## src/rtl/knapsack_fitness_evaluator_pkg.sv

```systemverilog
// Shared definitions for the knapsack fitness evaluator: FSM state encoding,
// accumulator sizing and the unsigned saturation helper.
`ifndef KNAPSACK_FITNESS_EVALUATOR_PKG_SV
`define KNAPSACK_FITNESS_EVALUATOR_PKG_SV
package knapsack_fitness_evaluator_pkg;

    typedef enum logic [1:0] {
        ST_IDLE  = 2'd0,
        ST_SCAN  = 2'd1,
        ST_SCORE = 2'd2,
        ST_DONE  = 2'd3
    } kfe_state_e;

    // One spare bit over the worst-case sum of every item.
    function automatic int acc_width(input int individual_width, input int item_width);
        return item_width + $clog2(individual_width) + 1;
    endfunction

    function automatic logic [63:0] sat_unsigned(input logic [63:0] x, input int unsigned width);
        logic [63:0] max_val;
        max_val = (width >= 64) ? '1 : ((64'd1 << width) - 64'd1);
        return (x > max_val) ? max_val : x;
    endfunction

endpackage
`endif

```

## src/rtl/knapsack_fitness_evaluator_chunk_adder.sv

```systemverilog
// Combinational adder summing the value and weight of the selected genes of one chunk.
module knapsack_chunk_adder
    import knapsack_fitness_evaluator_pkg::*;
#(
    parameter int ChunkWidth = 4,
    parameter int ItemWidth  = 8,
    parameter int AccWidth   = 14
) (
    input  logic [ChunkWidth-1:0]           genes,
    input  logic [ChunkWidth*ItemWidth-1:0] values,
    input  logic [ChunkWidth*ItemWidth-1:0] weights,
    output logic [AccWidth-1:0]             value_sum,
    output logic [AccWidth-1:0]             weight_sum
);

    always_comb begin
        value_sum  = '0;
        weight_sum = '0;
        for (int i = 0; i < ChunkWidth; i++) begin
            if (genes[i]) begin
                value_sum  = value_sum + AccWidth'(values[i*ItemWidth +: ItemWidth]);
                weight_sum = weight_sum + AccWidth'(weights[i*ItemWidth +: ItemWidth]);
            end
        end
    end

endmodule

```

## src/rtl/knapsack_fitness_evaluator.sv

```systemverilog
// Scores a GA individual as a 0/1 knapsack solution, ChunkWidth genes per cycle,
// and answers with a registered fitness and a single-cycle fitness_end pulse.
module knapsack_fitness_evaluator
    import knapsack_fitness_evaluator_pkg::*;
#(
    parameter int IndividualWidth = 32,
    parameter int FitnessWidth    = 16,
    parameter int ItemWidth       = 8,
    parameter int ChunkWidth      = 4,
    parameter int PenaltyShift    = 1
) (
    input  logic                                 clk,
    input  logic                                 rst,
    input  logic                                 test_individual,
    input  logic [IndividualWidth-1:0]           individual,
    input  logic [IndividualWidth*ItemWidth-1:0] item_values,
    input  logic [IndividualWidth*ItemWidth-1:0] item_weights,
    input  logic [FitnessWidth-1:0]              capacity,
    output logic [FitnessWidth-1:0]              fitness,
    output logic                                 fitness_end,
    output logic                                 busy
);

    localparam int NumChunks = IndividualWidth / ChunkWidth;
    localparam int AccWidth  = acc_width(IndividualWidth, ItemWidth);
    localparam int IdxWidth  = (NumChunks > 1) ? $clog2(NumChunks) : 1;
    localparam int ChunkBits = ChunkWidth * ItemWidth;
    localparam int WideWidth = AccWidth + PenaltyShift + FitnessWidth + 1;

    if (IndividualWidth % ChunkWidth != 0) begin : g_bad_chunking
        $error("IndividualWidth must be a multiple of ChunkWidth");
    end

    kfe_state_e                 state_q, state_d;
    logic [IndividualWidth-1:0] individual_q, individual_d;
    logic [AccWidth-1:0]        value_sum_q, value_sum_d;
    logic [AccWidth-1:0]        weight_sum_q, weight_sum_d;
    logic [IdxWidth-1:0]        idx_q, idx_d;
    logic [FitnessWidth-1:0]    fitness_q, fitness_d;
    logic                       fitness_end_q, fitness_end_d;
    logic                       busy_q, busy_d;

    logic [ChunkWidth-1:0] chunk_genes;
    logic [ChunkBits-1:0]  chunk_values;
    logic [ChunkBits-1:0]  chunk_weights;
    logic [AccWidth-1:0]   chunk_value_sum;
    logic [AccWidth-1:0]   chunk_weight_sum;

    always_comb begin
        chunk_genes   = individual_q[ChunkWidth-1:0];
        chunk_values  = item_values[ChunkBits-1:0];
        chunk_weights = item_weights[ChunkBits-1:0];
        for (int k = 0; k < NumChunks; k++) begin
            if (idx_q == IdxWidth'(k)) begin
                chunk_genes   = individual_q[k*ChunkWidth +: ChunkWidth];
                chunk_values  = item_values[k*ChunkBits +: ChunkBits];
                chunk_weights = item_weights[k*ChunkBits +: ChunkBits];
            end
        end
    end

    knapsack_chunk_adder #(
        .ChunkWidth(ChunkWidth),
        .ItemWidth (ItemWidth),
        .AccWidth  (AccWidth)
    ) u_chunk_adder (
        .genes     (chunk_genes),
        .values    (chunk_values),
        .weights   (chunk_weights),
        .value_sum (chunk_value_sum),
        .weight_sum(chunk_weight_sum)
    );

    // Penalised score; everything is widened so the excess shift cannot wrap.
    logic [FitnessWidth-1:0] value_sat;
    logic [WideWidth-1:0]    value_wide, weight_wide, cap_wide, penalty;
    logic [FitnessWidth-1:0] score;

    always_comb begin
        value_sat   = FitnessWidth'(sat_unsigned(64'(value_sum_q), FitnessWidth));
        value_wide  = WideWidth'(value_sat);
        weight_wide = WideWidth'(weight_sum_q);
        cap_wide    = WideWidth'(capacity);
        penalty     = (weight_wide - cap_wide) << PenaltyShift;
        if (weight_wide <= cap_wide) begin
            score = value_sat;
        end else if (penalty >= value_wide) begin
            score = '0;
        end else begin
            score = FitnessWidth'(value_wide - penalty);
        end
    end

    always_comb begin
        state_d       = state_q;
        individual_d  = individual_q;
        value_sum_d   = value_sum_q;
        weight_sum_d  = weight_sum_q;
        idx_d         = idx_q;
        fitness_d     = fitness_q;
        fitness_end_d = 1'b0;
        busy_d        = busy_q;
        case (state_q)
            ST_IDLE: begin
                if (test_individual) begin
                    individual_d = individual;
                    value_sum_d  = '0;
                    weight_sum_d = '0;
                    idx_d        = '0;
                    busy_d       = 1'b1;
                    state_d      = ST_SCAN;
                end
            end
            ST_SCAN: begin
                value_sum_d  = value_sum_q + chunk_value_sum;
                weight_sum_d = weight_sum_q + chunk_weight_sum;
                if (idx_q == IdxWidth'(NumChunks - 1)) begin
                    state_d = ST_SCORE;
                end else begin
                    idx_d = idx_q + IdxWidth'(1);
                end
            end
            ST_SCORE: begin
                fitness_d     = score;
                fitness_end_d = 1'b1;
                state_d       = ST_DONE;
            end
            ST_DONE: begin
                busy_d  = 1'b0;
                state_d = ST_IDLE;
            end
            default: state_d = ST_IDLE;
        endcase
    end

    always_ff @(posedge clk or negedge rst) begin
        if (!rst) begin
            state_q       <= ST_IDLE;
            individual_q  <= '0;
            value_sum_q   <= '0;
            weight_sum_q  <= '0;
            idx_q         <= '0;
            fitness_q     <= '0;
            fitness_end_q <= 1'b0;
            busy_q        <= 1'b0;
        end else begin
            state_q       <= state_d;
            individual_q  <= individual_d;
            value_sum_q   <= value_sum_d;
            weight_sum_q  <= weight_sum_d;
            idx_q         <= idx_d;
            fitness_q     <= fitness_d;
            fitness_end_q <= fitness_end_d;
            busy_q        <= busy_d;
        end
    end

    assign fitness     = fitness_q;
    assign fitness_end = fitness_end_q;
    assign busy        = busy_q;

endmodule

```

## config.mk

```make
export PLATFORM = ihp-sg13g2
export DESIGN_NAME = knapsack_fitness_evaluator
export DESIGN_NICKNAME = d
export VERILOG_FILES = /design/src/rtl/knapsack_fitness_evaluator_pkg.sv /design/src/rtl/knapsack_fitness_evaluator_chunk_adder.sv /design/src/rtl/knapsack_fitness_evaluator.sv
export SDC_FILE = /design/constraint.sdc
export NUM_CORES = 1
export LEC_CHECK = 0
export BUFFER_PORTS_ARGS = -buffer_cell sg13g2_buf_2
export CAP_MARGIN = 20
export CORE_MARGIN = 20
export CORE_UTILIZATION = 35
export DETAILED_ROUTE_END_ITERATION = 8
export GPL_TIMING_DRIVEN = 0
export MAX_ROUTING_LAYER = Metal4
export PLACE_DENSITY = 0.68
export SLEW_MARGIN = 20
export SYNTH_ARGS = -nofsm -noshare
export SYNTH_HDL_FRONTEND = slang
export SYNTH_HIERARCHICAL = 1
export SYNTH_SLANG_ARGS = --single-unit
export TNS_END_PERCENT = 50
```

## constraint.sdc

```tcl
create_clock -name clk -period 12.83 [get_ports clk]
set_input_delay 2.566 -clock clk [delete_from_list [all_inputs] [get_ports clk]]
set_output_delay 2.566 -clock clk [all_outputs]
set_load 0.01 [all_outputs]
```

## ihp-sg13g2_excerpts/config.mk

```make
# Some lines of ihp-sg13g2/config.mk
# A value set with ?= is a default, which the design's own settings replace.
export DONT_USE_CELLS += \
sg13g2_lgcp_1 \
sg13g2_sighold \
sg13g2_slgcp_1 \
sg13g2_dfrbp_2
export IO_PLACER_V ?= Metal2
export IO_PLACER_H ?= Metal3
export CORE_MARGIN ?= 17.5
export PLACE_DENSITY ?= 0.65
export MIN_ROUTING_LAYER    ?= Metal2
export MAX_ROUTING_LAYER    ?= Metal5
```

## ihp-sg13g2_excerpts/tech.lef

```lef
# Some lines of ihp-sg13g2/lef/sg13g2_tech.lef
LAYER Metal2
  TYPE ROUTING ;
  DIRECTION VERTICAL ;
  PITCH 0.48 ;
  WIDTH 0.20 ;
END Metal2
LAYER Metal3
  TYPE ROUTING ;
  DIRECTION HORIZONTAL ;
  PITCH 0.42 ;
  WIDTH 0.20 ;
END Metal3
LAYER Metal4
  TYPE ROUTING ;
  DIRECTION VERTICAL ;
  PITCH 0.48 ;
  WIDTH 0.20 ;
END Metal4
LAYER Metal5
  TYPE ROUTING ;
  DIRECTION HORIZONTAL ;
  PITCH 0.42 ;
  WIDTH 0.20 ;
END Metal5
# Some lines of ihp-sg13g2/lef/sg13g2_stdcell.lef
SITE CoreSite
  CLASS CORE ;
  SIZE 0.48 BY 3.78 ;
END CoreSite
```

## ihp-sg13g2_excerpts/setRC.tcl

```tcl
# Some lines of ihp-sg13g2/setRC.tcl
# Resistance in kohm and capacitance in pF, per um of wire. Final timing uses extracted values instead.
set_layer_rc -layer Metal2 -resistance 2.53519E-03 -capacitance 1.69121E-04
set_layer_rc -layer Metal3 -resistance 1.54329E-03 -capacitance 1.82832E-04
set_layer_rc -layer Metal4 -resistance 6.31424E-04 -capacitance 1.66454E-04
set_layer_rc -layer Metal5 -resistance 6.84051E-04 -capacitance 8.57431E-05
set_wire_rc -signal -resistance 2.07259E-03 -capacitance 1.73072E-04
set_wire_rc -clock -resistance 2.48603E-03 -capacitance 1.44812E-04
```

## ihp-sg13g2_excerpts/cells.lib

```liberty
/* Excerpt of the cell library that the flow read, with its values unchanged. It holds, for a
   selection of cell families, the type with the most instances after synthesis of the first run.
   Some cells of the worst setup path after synthesis of the first run are included. Some of that
   path's arcs have their delay table, in full. Of an arc's conditions, only those that set its
   delay on the path are kept. The other tables are samples, cut to their first index points.
   Everything else is left out. */
/* ihp-sg13g2/lib/sg13g2_stdcell_typ_1p20V_25C.lib */
library (sg13g2_stdcell_typ_1p20V_25C) {
  delay_model : table_lookup;
  capacitive_load_unit (1,pf);
  leakage_power_unit : "1pW";
  time_unit : "1ns";
  voltage_unit : "1V";
  input_threshold_pct_fall : 50;
  input_threshold_pct_rise : 50;
  nom_temperature : 25;
  nom_voltage : 1.2;
  output_threshold_pct_fall : 50;
  output_threshold_pct_rise : 50;
  slew_lower_threshold_pct_fall : 20;
  slew_lower_threshold_pct_rise : 20;
  slew_upper_threshold_pct_fall : 80;
  slew_upper_threshold_pct_rise : 80;
  operating_conditions (sg13g2_stdcell_typ_1p20V_25C) {
    process : 1;
    temperature : 25;
    voltage : 1.2;
  }
  power_lut_template (POWER_7x7ds1) {
    variable_1 : input_transition_time;
    variable_2 : total_output_net_capacitance;
  }
  lu_table_template (TIMING_DELAY_7x7ds1) {
    variable_1 : input_net_transition;
    variable_2 : total_output_net_capacitance;
  }
  cell (sg13g2_a21o_1) {
    area : 12.7008;
    pin (X) {
      direction : "output";
      function : "((A1*A2)+B1)";
      max_capacitance : 0.3;
      timing () {
        related_pin : "A2";
        timing_sense : positive_unate;
        timing_type : combinational;
        when : "!B1";
        cell_fall (TIMING_DELAY_7x7ds1) {
          index_1 ("0.0186, 0.0966, 0.174, 0.3294, 0.6408, 1.263, 2.5074");
          index_2 ("0.001, 0.0234, 0.039, 0.0648, 0.108, 0.18, 0.3");
          values ( \
            "0.100553, 0.165033, 0.201213, 0.259171, 0.355489, 0.515701, 0.782203", \
            "0.131804, 0.196942, 0.23306, 0.291116, 0.387456, 0.548023, 0.814058", \
            "0.153553, 0.220067, 0.256482, 0.31468, 0.411171, 0.57123, 0.837844", \
            "0.18601, 0.25557, 0.292401, 0.350942, 0.447564, 0.607951, 0.87445", \
            "0.229472, 0.306266, 0.343796, 0.40263, 0.499519, 0.660145, 0.926723", \
            "0.282862, 0.371853, 0.412092, 0.472445, 0.56862, 0.728643, 0.996356", \
            "0.351107, 0.459021, 0.503041, 0.567354, 0.664991, 0.826321, 1.09324" \
          );
        }
      }
    }
    pin (A1) {
      direction : "input";
      capacitance : 0.00271758;
      rise_capacitance : 0.00270998;
      fall_capacitance : 0.00272519;
    }
    pin (A2) {
      direction : "input";
      capacitance : 0.00280734;
      rise_capacitance : 0.00285139;
      fall_capacitance : 0.00276328;
    }
    pin (B1) {
      direction : "input";
      capacitance : 0.00263163;
      rise_capacitance : 0.00269596;
      fall_capacitance : 0.00256731;
    }
  }
  cell (sg13g2_a21oi_1) {
    area : 9.072;
    cell_leakage_power : 114.477;
    pin (Y) {
      direction : "output";
      function : "!((A1*A2)+B1)";
      max_capacitance : 0.3;
      internal_power () {
        related_pin : "B1";
        rise_power (POWER_7x7ds1) {
          index_1 ("0.0186, 0.0966, 0.174");
          index_2 ("0.001, 0.0234, 0.039");
          values ( \
            "0.00220478, 0.00264468, 0.0026041", \
            "0.00214634, 0.00240001, 0.00244723", \
            "0.00229774, 0.00232475, 0.00238325" \
          );
        }
      }
    }
    pin (A1) {
      direction : "input";
      capacitance : 0.00301392;
      rise_capacitance : 0.00298592;
      fall_capacitance : 0.00304192;
    }
    pin (A2) {
      direction : "input";
      capacitance : 0.00304949;
      rise_capacitance : 0.00309582;
      fall_capacitance : 0.00300316;
    }
    pin (B1) {
      direction : "input";
      capacitance : 0.00287829;
      rise_capacitance : 0.0029488;
      fall_capacitance : 0.00280779;
    }
  }
  cell (sg13g2_nand2_1) {
    area : 7.2576;
    cell_leakage_power : 81.2456;
    pin (Y) {
      direction : "output";
      function : "!(A*B)";
      max_capacitance : 0.3;
    }
    pin (A) {
      direction : "input";
      capacitance : 0.00288593;
      rise_capacitance : 0.00292764;
      fall_capacitance : 0.00284422;
    }
    pin (B) {
      direction : "input";
      capacitance : 0.00297812;
      rise_capacitance : 0.00309603;
      fall_capacitance : 0.0028602;
    }
  }
  cell (sg13g2_nor2_1) {
    area : 7.2576;
    cell_leakage_power : 82.9235;
    pin (Y) {
      direction : "output";
      function : "!(A+B)";
      max_capacitance : 0.3;
    }
    pin (A) {
      direction : "input";
      capacitance : 0.00304068;
      rise_capacitance : 0.00301218;
      fall_capacitance : 0.00306918;
    }
    pin (B) {
      direction : "input";
      capacitance : 0.00291906;
      rise_capacitance : 0.00299277;
      fall_capacitance : 0.00284534;
    }
  }
  cell (sg13g2_nor3_1) {
    area : 9.072;
    pin (Y) {
      direction : "output";
      function : "!(A+B+C)";
      max_capacitance : 0.3;
      timing () {
        related_pin : "C";
        timing_sense : negative_unate;
        timing_type : combinational;
        cell_rise (TIMING_DELAY_7x7ds1) {
          index_1 ("0.0186, 0.0966, 0.174, 0.3294, 0.6408, 1.263, 2.5074");
          index_2 ("0.001, 0.0234, 0.039, 0.0648, 0.108, 0.18, 0.3");
          values ( \
            "0.05497, 0.255903, 0.392517, 0.618077, 0.995398, 1.62475, 2.67217", \
            "0.079928, 0.28532, 0.42247, 0.648649, 1.02742, 1.6559, 2.70405", \
            "0.0963977, 0.315647, 0.452484, 0.678887, 1.0568, 1.68655, 2.73439", \
            "0.11943, 0.375461, 0.516709, 0.74326, 1.12112, 1.75048, 2.79877", \
            "0.152682, 0.473243, 0.633798, 0.873176, 1.25466, 1.88333, 2.93113", \
            "0.200094, 0.611651, 0.809913, 1.09075, 1.50509, 2.14683, 3.19143", \
            "0.268871, 0.802406, 1.05985, 1.41127, 1.91209, 2.6306, 3.7215" \
          );
        }
      }
    }
    pin (A) {
      direction : "input";
      capacitance : 0.00301098;
      rise_capacitance : 0.00297013;
      fall_capacitance : 0.00305182;
    }
    pin (B) {
      direction : "input";
      capacitance : 0.00302226;
      rise_capacitance : 0.00301265;
      fall_capacitance : 0.00303188;
    }
    pin (C) {
      direction : "input";
      capacitance : 0.00289876;
      rise_capacitance : 0.00297618;
      fall_capacitance : 0.00282134;
    }
  }
  cell (sg13g2_o21ai_1) {
    area : 9.072;
    cell_leakage_power : 126.64;
    pin (Y) {
      direction : "output";
      function : "!((A1+A2)*B1)";
      max_capacitance : 0.3;
      internal_power () {
        related_pin : "B1";
        rise_power (POWER_7x7ds1) {
          index_1 ("0.0186, 0.0966");
          index_2 ("0.001, 0.0234, 0.039");
          values ( \
            "0.00172614, 0.00224959, 0.00224182", \
            "0.00156982, 0.00200902, 0.00204874" \
          );
        }
      }
    }
    pin (A1) {
      direction : "input";
      capacitance : 0.00337155;
      rise_capacitance : 0.00346418;
      fall_capacitance : 0.00327892;
    }
    pin (A2) {
      direction : "input";
      capacitance : 0.0033406;
      rise_capacitance : 0.00352754;
      fall_capacitance : 0.00315366;
    }
    pin (B1) {
      direction : "input";
      capacitance : 0.00320963;
      rise_capacitance : 0.00329962;
      fall_capacitance : 0.00311964;
    }
  }
}
```

The excerpt's cells in the synthesized netlist of the first run.
Instances and area: a21oi_1 (number 304, total area 2757.9 um2); nand2_1 (number 273, total area 1981.3 um2); o21ai_1 (number 270, total area 2449.4 um2); nor2_1 (number 239, total area 1734.6 um2); nor3_1 (number 46, total area 417.3 um2); a21o_1 (number 36, total area 457.2 um2); other types (36) (number 1292, total area 17779.1 um2); total (number 2460, total area 27576.9 um2).

Slew, load and delay along the worst setup path after synthesis of the first run. OpenSTA, ideal clock, no wires.

Kind: input to register. Arrival at the input port: 2.5660 ns.

Arc by arc: nor2b_1 (arc B_N -> Y, edges rise -> rise, slew at the input 0.0000 ns, fanout 1, output load 0.0030 pF, arc delay 0.0753 ns); a21oi_1 (arc B1 -> Y, edges rise -> fall, slew at the input 0.0583 ns, fanout 1, output load 0.0030 pF, arc delay 0.0390 ns); a221oi_1 (arc B2 -> Y, edges fall -> rise, slew at the input 0.0512 ns, fanout 1, output load 0.0030 pF, arc delay 0.1368 ns); a21oi_1 (arc B1 -> Y, edges rise -> fall, slew at the input 0.1080 ns, fanout 1, output load 0.0029 pF, arc delay 0.0524 ns); nand2_1 (arc B -> Y, edges fall -> rise, slew at the input 0.0507 ns, fanout 1, output load 0.0033 pF, arc delay 0.0444 ns); o21ai_1 (arc B1 -> Y, edges rise -> fall, slew at the input 0.0396 ns, fanout 1, output load 0.0028 pF, arc delay 0.0444 ns); nor2_1 (arc B -> Y, edges fall -> rise, slew at the input 0.0517 ns, fanout 1, output load 0.0030 pF, arc delay 0.0571 ns); a21oi_1 (arc B1 -> Y, edges rise -> fall, slew at the input 0.0520 ns, fanout 1, output load 0.0032 pF, arc delay 0.0376 ns); o21ai_1 (arc A2 -> Y, edges fall -> rise, slew at the input 0.0522 ns, fanout 6, output load 0.0207 pF, arc delay 0.2122 ns); nand3_1 (arc C -> Y, edges rise -> fall, slew at the input 0.2377 ns, fanout 1, output load 0.0030 pF, arc delay 0.1234 ns); a221oi_1 (arc B2 -> Y, edges fall -> rise, slew at the input 0.0808 ns, fanout 3, output load 0.0094 pF, arc delay 0.2058 ns); o21ai_1 (arc A1 -> Y, edges rise -> fall, slew at the input 0.1871 ns, fanout 1, output load 0.0036 pF, arc delay 0.1052 ns); [15 not listed]; buf_1 (arc A -> X, edges fall -> fall, slew at the input 0.0210 ns, fanout 3, output load 0.0087 pF, arc delay 0.0726 ns); nor3_1 (arc C -> Y, edges fall -> rise, slew at the input 0.0368 ns, fanout 2, output load 0.0064 pF, arc delay 0.1094 ns); a21oi_1 (arc A2 -> Y, edges rise -> fall, slew at the input 0.1217 ns, fanout 1, output load 0.0025 pF, arc delay 0.0857 ns); and3_2 (arc C -> X, edges fall -> fall, slew at the input 0.0470 ns, fanout 3, output load 0.0086 pF, arc delay 0.1080 ns); a221oi_1 (arc A2 -> Y, edges fall -> rise, slew at the input 0.0311 ns, fanout 3, output load 0.0095 pF, arc delay 0.1992 ns); o21ai_1 (arc A1 -> Y, edges rise -> fall, slew at the input 0.1868 ns, fanout 1, output load 0.0028 pF, arc delay 0.1010 ns); a21o_1 (arc A2 -> X, edges fall -> fall, slew at the input 0.0560 ns, fanout 2, output load 0.0081 pF, arc delay 0.1361 ns); a21oi_1 (arc A1 -> Y, edges fall -> rise, slew at the input 0.0425 ns, fanout 2, output load 0.0082 pF, arc delay 0.0979 ns); a21oi_1 (arc A2 -> Y, edges rise -> fall, slew at the input 0.0948 ns, fanout 1, output load 0.0050 pF, arc delay 0.0905 ns); xor2_1 (arc B -> X, edges fall -> fall, slew at the input 0.0570 ns, fanout 2, output load 0.0062 pF, arc delay 0.1105 ns); o21ai_1 (arc A2 -> Y, edges fall -> rise, slew at the input 0.0649 ns, fanout 1, output load 0.0023 pF, arc delay 0.0853 ns); nor2b_1 (arc B_N -> Y, edges rise -> rise, slew at the input 0.0664 ns, fanout 1, output load 0.0014 pF, arc delay 0.0949 ns).

Arrival: 6.6332 ns. Required time: 12.7082 ns. Setup slack: 6.0750 ns.

==> metrics.md, run 1 <==
| Metric | Value |
|---|---|
| Status | complete, but fails checks |
| Failing checks | max-fanout violations |
| Core ar. | just under 80000 um2 |
| Antenna viol nets, final | 0 |
| Die span in y | 321 um |
| First drt pass iteration count | 7 |
| Yosys reg bits | 81 |
| DRT Metal2 WL | approximately 50000 um |
| Critical Path Sink Type | register |
| Clock Skew | 20.2 ps |
| Layout cell share with drive strength beyond 1 | 21.1% |
| H-tree depth | 4 |
| Worst Path Arrival | roughly 8000 ps |
| Post-CTS Resized | 0 |
| DP HPWL | approximately 110000 um |
| Metal3 wire length | between 60000 and 70000 um |
| Slowest CP cell | o21ai_1 |
| Slew headroom | between 70% and 80% |
| Critical R2R Launch | idx_q[0]$_DFFE_PN0P_ |
| Via count | 21400 |
| Critical Path Source | idx_q[0]$_DFFE_PN0P_ |
| Wire length per cell | ~37 um |
| Max_cap viols | 0 |
| # rows | 73 |
| Type of origin of the critical path | register |
| Top layer in use | Metal4 |
| Sum of negative setup slack | 0 ps |
| CTS root buf | buf_16 |
| Synth area leader | dfrbpq_1 |
| Pin count of the biggest net entering global routing | 17 |
| Vias in the first global route | 20700 |
| Worst min-delay path startpoint | fitness[2]$_DFFE_PN0P_ |
| Setup Buffers After CTS | 0 |
| Max Slew Vio Count | 0 |
| Yosys top cell area share | 14.4% |
| Post-synth cell types | 42 |
| CTS sink count | 81 |
| DRC viols | 0 |
| Area grow syn2layout | 26.6% |
| Hold WC Path Type | register to register |
| Synthesis warning total | 4 |
| Commonest non-fill, non-tap cell in the layout | buf_2 |
| I/O pin cnt | 581 |
| Synth top area cells | dfrbpq_1 (14%), a21oi_1 (10%), o21ai_1 (8.9%) |
| # Taps | 0 |
| Reg clk slew, reported paths | 30 ps |
| GRT Total Usage | 20.5% |
| Max-fanout violation count | 1 |
| Slowest stage delay, CP | 390 ps |
| Deepest clock path buffer count | 2 |
| Avg Vias per Cell | around 6.6 |
| Share of the yosys chip area belonging to registers | 14.4% |
| CTS tree | built |
| Num CTS Buffers | 17 |
| Fill cells | 5123 |
| Final Setup Violations | 0 |
| Global-route wire length before repair | 167000 um |
| Crit path max fanout | 8 |
| DR WL Metal4 | 8440 um |
| Port Buffers | 569 |
| Global route total overflow | 0 |
| # nets final | 3791 |
| Die X | 321 um |
| Critical path required time | 12940 ps |
| Syn avg cell area | 11.2 um2 |
| Final Hold Viols | 0 |
| Most frequent cells in the layout | buf_2 (597), buf_1 (395), a21oi_1 (304) |
| Final Critical Period | 8000 ps |
| Die area | 103000 um2 |
| Post-Syn Area | 27600 um2 |
| Starting DRC count in detailed routing | about 1900 |
| Most numerous cell on the critical path | buf_1 |
| Final WL | 120000 um |
| Final cycle utilization of the critical path | 62.3% |
| Hold buffer count at cts | 0 |
| RSZ-0062 raised after global routing | false |
| Initial antenna violation count | 2 |
| Reg-to-reg slack, setup | 4830 ps |
| Initial Util | 35.7% |
| Setup CP Type | register to register |
| Worst skew pair latency | ~230 ps |
| Worst-Margin Slew | 537 ps |
| Fmax | 0.125 GHz |
| Global placer's final weighted congestion | between 0.9 and 1 |
| Synth Instances | 2460 |
[stage by stage]
stage	util (%)	hold WS [ps]	area, um2	instances	setup WS (ps)
global placement	42.4	276	32800	3037	5240
floorplan	-	279	27600	2468	6070
CTS	45.1	288	34900	3241	5030
finish	45.1	283	34900	3243	4830
global route	45.1	302	34900	3243	4340
detailed placement	44.0	279	34000	3209	5040
[critical path: cells and delay by family, from the launching register on]
kind | cells | cell delay, ps
flops | 1 | 170
xor+xnor | 2 | 330
simple gates | 14 | 1960
compound gates | 16 | 2290
buf+inv | 17 | 3120
[cells in the mapped netlist]
library cell	count
a21o_1	36
a21o_2	1
a21oi_1	304
a21oi_2	7
a221oi_1	93
a22oi_1	53
and2_1	80
and3_1	17
and3_2	1
and4_1	14
buf_1	223
buf_16	1
buf_2	28
buf_4	16
buf_8	15
dfrbpq_1	81
inv_1	93
inv_2	4
mux2_1	105
mux4_1	16
nand2_1	273
nand2_2	5
nand2b_1	34
nand2b_2	1
nand3_1	59
nand3b_1	17
nand4_1	33
nor2_1	239
nor2_2	3
nor2b_1	93
nor2b_2	3
nor3_1	46
nor3_2	4
nor4_1	26
nor4_2	10
o21ai_1	270
or2_1	21
or3_1	25
or4_1	13
tielo	2
xnor2_1	73
xor2_1	22
[cells by family after synthesis]
| family | after synthesis | synth area share [%] |
|---|---|---|
| AOI/OAI and AO/OA | 764 | 27.9 |
| buffers and inverters | 380 | 11.0 |
| muxes | 121 | 9.12 |
| DFF | 81 | 14.4 |
| xor gates and xnor gates | 95 | 5.00 |
| and+or+nand+nor | 1017 | 32.5 |
| other | 2 | 0.0526 |
[layer usage]
| metal | GRT usage, % | vias up |
|---|---|---|
| Metal1 | - | 10200 |
| Metal2 | 31.6 | 10100 |
| Metal3 | 27.1 | 1036 |
| Metal4 | 0.816 | 0 |
| Metal5 | - | - |
[registers in the layout, summed over array words and instances (netlist names)]
register	cells
fitness	14
busy	1
individual_q	32
weight_sum_q	14
idx_q	3
fitness_end	1
value_sum_q	14
state_q	2
[path summary, 6_finish.rpt]
check                      cells after the start                           end
max                                           49   value_sum_q[13]$_DFFE_PN0P_
min                                            2        fitness[2]$_DFFE_PN0P_
max reg2reg                                   49   value_sum_q[13]$_DFFE_PN0P_
min reg2reg                                    2        fitness[2]$_DFFE_PN0P_
max in group asynchronous                      4  individual_q[30]$_DFFE_PN0P_
min in group asynchronous                      2  individual_q[11]$_DFFE_PN0P_
[final cells by class]
| class | count | area [um2] | area share (%) |
|---|---|---|---|
| Antenna cell | 2 | 10.9 | 0.0312 |
| Buffer | 283 | 2500 | 7.17 |
| Clock buffer | 17 | 771 | 2.21 |
| Clock inverter | 15 | 81.6 | 0.234 |
| Inverter | 97 | 535 | 1.53 |
| Multi-Input combinational cell | 1997 | 20600 | 58.9 |
| Sequential cell | 81 | 3970 | 11.4 |
| Tie cell | 10 | 72.6 | 0.208 |
| Timing Repair Buffer | 741 | 6410 | 18.4 |
Power of run 1 is not shown: default switching activity piles up to over one toggle a cycle in this logic, so the estimate is an artifact.
==> inputs of run 2 (changes only) <==
==> constraint.sdc (replaced) <==
create_clock -name clk -period 7.4 [get_ports clk]
set_input_delay 1.48 -clock clk [delete_from_list [all_inputs] [get_ports clk]]
set_output_delay 1.48 -clock clk [all_outputs]
set_load 0.01 [all_outputs]
==> metrics.md, run 2 (synthesis gave the netlist of run 1 again) <==
| Metric | Value |
|---|---|
| Reg clk slew, reported paths | 30 ps |
| CTS root buf | buf_16 |
| Die X | 321 um |
| Largest register FFs | 32 |
| Via count | 21500 |
| Hold WC Path Type | register to register |
| Hold buffer count at cts | 0 |
| Core Util, Final | 45.3% |
| I/O pin cnt | approximately 580 |
| Final Hold Viols | 0 |
| Type of origin of the critical path | register |
| Core ar. | 77400 um2 |
| Global placer's final weighted congestion | 0.940 |
| Port Buffers | 569 |
| Num CTS Buffers | 17 |
| Commonest non-fill, non-tap cell in the layout | buf_2 |
| Layout cell share with drive strength beyond 1 | 21.5% |
| DRC viols | 0 |
| Slowest stage delay, CP | 230 ps |
| Starting DRC count in detailed routing | 1844 |
| GRT Total Usage | 20.5% |
| Global-route wire length before repair | 167000 um |
| Max_cap viols | 0 |
| Pin count of the biggest net entering global routing | 17 |
| Most frequent cells in the layout | buf_2 (606), buf_1 (391), a21oi_1 (304) |
| Max-fanout violation count | 1 |
| Setup CP Type | register to register |
| First drt pass iteration count | 5 |
| Worst-Margin Slew | 542 ps |
| Area after DPL | ~34000 um2 |
| Vias in the first global route | 20700 |
| Antenna viol nets, final | 0 |
| # Taps | 0 |
| Critical path required time | 7510 ps |
| Avg Vias per Cell | ~6.6 |
| # nets final | around 3800 |
| Final WL | roughly 120000 um |
| Global route total overflow | 0 |
| Max Slew Vio Count | 0 |
| # rows | 73 |
| Slew headroom | slightly below 80% |
| RSZ-0062 raised after global routing | false |
| Failing checks | max-fanout violations |
| Final Critical Period | about 6900 ps |
| Die area | around 100000 um2 |
| Reg with most FFs | individual_q |
| Most numerous cell on the critical path | buf_1 |
| Area grow syn2layout | 27.0% |
| CTS tree | built |
| Clock Skew | 19.7 ps |
| Wire length per cell | 36.8 um |
| Die span in y | 321 um |
| Crit path max fanout | 8 |
| Fmax | 0.144 GHz |
| Deepest clock path buffer count | 2 |
| DP HPWL | ~110000 um |
| Final Cell Area | 35000 um2 |
| Final cycle utilization of the critical path | 93.9% |
| H-tree depth | 4 |
| Status | complete, but fails checks |
| Final Setup Violations | 0 |
| Initial antenna violation count | 2 |
| Critical Path Sink Type | register |
| Slowest CP cell | xor2_1 |
| Initial Util | 35.7% |
| CTS sink count | between 80 and 90 |
| Worst Path Arrival | approximately 7000 ps |
| Worst skew pair latency | 230 ps |
[run 2: cell type report]
cell class / instances / area (um2)
Sequential cell: 81 / 3970
Timing Repair Buffer: 749 / 6510
Clock buffer: 17 / 771
Buffer: 283 / 2500
Antenna cell: 2 / 10.9
Multi-Input combinational cell: 1997 / 20600
Inverter: 97 / 535
Fill cell: 5131 / 42300
Clock inverter: 15 / 81.6
Tie cell: 10 / 72.6
[run 2: worst paths after layout]
kind                                        start  slack (ps)  cells after the start                      endpoint
setup reg to reg             idx_q[0]$_DFFE_PN0P_         450                     51   value_sum_q[13]$_DFFE_PN0P_
setup / recovery             idx_q[0]$_DFFE_PN0P_         450                     51   value_sum_q[13]$_DFFE_PN0P_
max in group asynchronous                     rst        4980                      4  individual_q[30]$_DFFE_PN0P_
hold reg to reg            fitness[2]$_DFFE_PN0P_         280                      2        fitness[2]$_DFFE_PN0P_
hold / removal             fitness[2]$_DFFE_PN0P_         280                      2        fitness[2]$_DFFE_PN0P_
min in group asynchronous                     rst        1660                      2  individual_q[11]$_DFFE_PN0P_
[run 2: routing by layer]
layer / wire (um) / global-route usage [%]
Metal2: 49400 / 31.6
Metal3: 61500 / 27.1
Metal4: 8810 / 0.816
Metal5: 0 / -
[run 2: per-stage QoR]
step	hold WS, ps	TNS (ps)	cells	setup WS, ps
2_1_floorplan	279	0	2468	1730
3_3_place_gp	276	0	3037	553
3_5_place_dp	279	-1710	3209	-392
4_1_cts	288	0	3243	48.4
5_1_grt	302	0	3251	3.33
6_report	283	0	3251	455
[run 2: worst max-delay path: cells and delay by family, from the launching register on]
| family | cells | cell delay [ps] |
|---|---|---|
| compound gates | 14 | 1680 |
| flops | 1 | 170 |
| buf+inv | 18 | 2460 |
| xor+xnor | 3 | 520 |
| simple gates | 16 | 1970 |
[run 2: timing repair]
item / CTS / global route
pin swaps: 2 / 2
setup endpoints to repair: 8 / 11
setup buffers: 2 / 6
gates resized for setup: 2 / 13
Power of run 2 is left out for the same reason.
==> inputs of run 3 (changes only) <==
--- a/config.mk
+++ b/config.mk
@@ -8,14 +8,13 @@
 export BUFFER_PORTS_ARGS = -buffer_cell sg13g2_buf_2
 export CAP_MARGIN = 20
 export CORE_MARGIN = 20
-export CORE_UTILIZATION = 35
+export CORE_UTILIZATION = 56
 export DETAILED_ROUTE_END_ITERATION = 8
 export GPL_TIMING_DRIVEN = 0
 export MAX_ROUTING_LAYER = Metal4
-export PLACE_DENSITY = 0.68
+export PLACE_DENSITY = 0.95
 export SLEW_MARGIN = 20
 export SYNTH_ARGS = -nofsm -noshare
 export SYNTH_HDL_FRONTEND = slang
-export SYNTH_HIERARCHICAL = 1
 export SYNTH_SLANG_ARGS = --single-unit
 export TNS_END_PERCENT = 50
==> constraint.sdc (replaced) <==
create_clock -name clk -period 7.75 [get_ports clk]
set_input_delay 1.55 -clock clk [delete_from_list [all_inputs] [get_ports clk]]
set_output_delay 1.55 -clock clk [all_outputs]
set_load 0.01 [all_outputs]
==> metrics.md, run 3 <==
| Metric | Value |
|---|---|
| CTS tree | built |
| Setup CP Type | register to register |
| Final Hold Viols | 0 |
| Placed insts | 3047 |
| Core ar. | 50600 um2 |
| Antenna cells | 0 |
| Yosys reg bits | 81 |
| Synth top area cells | dfrbpq_1 (14%), mux2_1 (10%), mux4_1 (6.2%) |
| Critical path required time | roughly 8000 ps |
| Commonest non-fill, non-tap cell in the layout | buf_2 |
| Top_reg_cell synth | dfrbpq_1 |
| Wire length per cell | 37.5 um |
| Most numerous cell in the Yosys netlist | nand2_1 |
| Clock Skew | 6.14 ps |
| # nets final | approximately 3600 |
| Share of the yosys chip area belonging to registers | 13.7% |
| Avg Vias per Cell | about 7.4 |
| Area grow syn2layout | 24.7% |
| Worst path bufs/invs | 24 |
| Starting DRC count in detailed routing | 2748 |
| Final WL | 115000 um |
| Most numerous cell on the critical path | buf_1 |
| RSZ-0062 raised after global routing | false |
| Max-fanout violation count | 1 |
| Synth area leader | dfrbpq_1 |
| Synth Instances | 2319 |
| First drt pass iteration count | 6 |
| Yosys top cell area share | 13.7% |
| H-tree depth | 4 |
| Max Slew Vio Count | 0 |
| Fmax | 0.135 GHz |
| Setup Buffers After CTS | 0 |
| Final cycle utilization of the critical path | 95.8% |
| Slowest CP cell | buf_1 |
| GRT Total Usage | 28.1% |
| CTS sink count | between 80 and 90 |
| Deepest clock path buffer count | 2 |
| Global-route wire length before repair | ~160000 um |
| Final worst slack | 326 ps |
| Synth top cells by count | nand2_1 (227), o21ai_1 (195), nor2_1 (174) |
| Slew headroom | 75.9% |
| Final Critical Period | 7420 ps |
| Post-CTS Resized | 0 |
| DP HPWL | 99600 um |
| Final Setup Violations | 0 |
| Vias in the first global route | 20500 |
| Antenna viol nets, final | 0 |
| I/O pin cnt | 581 |
| Reg with most FFs | individual_q |
| Area after DPL | 35300 um2 |
| Max_cap viols | 0 |
| DRC viols | 0 |
| Post-Syn Area | 29000 um2 |
| Pin count of the biggest net entering global routing | 17 |
| Initial antenna violation count | 0 |
| Die area | slightly above 70000 um2 |
| Worst-Margin Slew | approximately 600 ps |
| Status | complete, but fails checks |
| Num CTS Buffers | 17 |
| Initial Util | between 50% and 60% |
| Global route total overflow | 0 |
| Hold WC Path Type | register to register |
| Port Buffers | roughly 580 |
| CTS root buf | buf_8 |
| Sum of negative setup slack | 0 ps |
| Post-synth cell types | 42 |
| Via count | around 23000 |
| Worst skew pair latency | just over 300 ps |
| # rows | 59 |
| Layout cell share with drive strength beyond 1 | between 20% and 30% |
| Syn avg cell area | 12.5 um2 |
| Crit path max fanout | 8 |
| # Taps | 0 |
| Final non-filler cell total | 3079 |
| Slowest stage delay, CP | 290 ps |
| Die span in y | 267 um |
| Failing checks | max-fanout violations |
| Critical Path Sink Type | register |
| Fill cells | 2288 |
| Reg clk slew, reported paths | 30 ps |
| Synthesis warning total | 1 |
| Pre-CTS WS | 757 ps |
| Worst Path Arrival | 7610 ps |
| Most frequent cells in the layout | buf_2 (643), buf_1 (294), nand2_1 (227) |
| Die X | about 270 um |
| Final Cell Area | 36100 um2 |
| Hold buffer count at cts | 0 |
| Type of origin of the critical path | register |
| Global placer's final weighted congestion | 0.918 |
| Largest register FFs | 32 |
| Largest delay contributor family on the critical path | buffers and inverters |
[run 3: cell types whose count changed after synthesis, moves of 39 or more]
cell     delta
a21oi_1   -132
buf_1      -80
o21ai_1    -75
nor2b_1    -71
nor2_1     -65
mux2_1     +62
nand2_1    -46
buf_2      +39
[run 3: worst paths after layout]
check	cells past startpoint	from	slack, ps	end
setup / recovery	40	idx_q[1]$_DFFE_PN0P_	330	value_sum_q[13]$_DFFE_PN0P_
hold / removal	2	fitness[2]$_DFFE_PN0P_	280	fitness[2]$_DFFE_PN0P_
setup reg to reg	40	idx_q[1]$_DFFE_PN0P_	330	value_sum_q[13]$_DFFE_PN0P_
hold reg to reg	2	fitness[2]$_DFFE_PN0P_	280	fitness[2]$_DFFE_PN0P_
max in group asynchronous	6	rst	4970	individual_q[16]$_DFFE_PN0P_
min in group asynchronous	3	rst	1830	weight_sum_q[8]$_DFFE_PN0P_
[run 3: routing by layer]
layer   wire (um)  track usage [%]  vias to the layer above
Metal1          -                -                     9877
Metal2      46600             47.4                    10200
Metal3      48600             30.3                     2674
Metal4      20300             6.08                        0
Metal5          0                -                        -
[run 3: worst reg2reg max path: cells and delay by family (launching register included)]
| family | cells | stage delay, ps |
|---|---|---|
| buffers and inverters | 24 | 4550 |
| multiplexers | 3 | 570 |
| AO/OA/AOI/OAI | 4 | 520 |
| flip-flops | 1 | 190 |
| AND/OR/NAND/NOR | 9 | 1500 |
[run 3: cells by family (layout without fill, tap and decap cells)]
kind of cell              Yosys count  count (layout)  share of synthesized area (%)
DFF                                81              81                           13.7
and+or+nand+nor                   974             974                           30.6
other                               1               2                         0.0250
AOI/OAI and AO/OA                 593             593                           21.6
xor gates and xnor gates           84              84                           4.21
buffers and inverters             372            1131                           13.2
muxes                             214             214                           16.6
[run 3: final cells by class]
cell class	instances	area, um2	share of cell area, %
multi-input cells	1865	21200	58.6
repair buffers	727	6320	17.5
flip-flops and latches	81	3970	11.0
plain buffers	292	3360	9.31
clock buffers	17	749	2.07
inverters	80	454	1.26
clock inverters	15	81.6	0.226
tie cells	2	14.5	0.0402
[run 3: per-stage QoR]
stage / utilization (%) / hold slack, ps
floorplan: - / 280
global route: 71.4 / 298
finish: 71.4 / 283
detailed placement: 69.7 / 276
global placement: 67.6 / 270
CTS: 71.4 / 284
Power of run 3 is left out for the same reason.
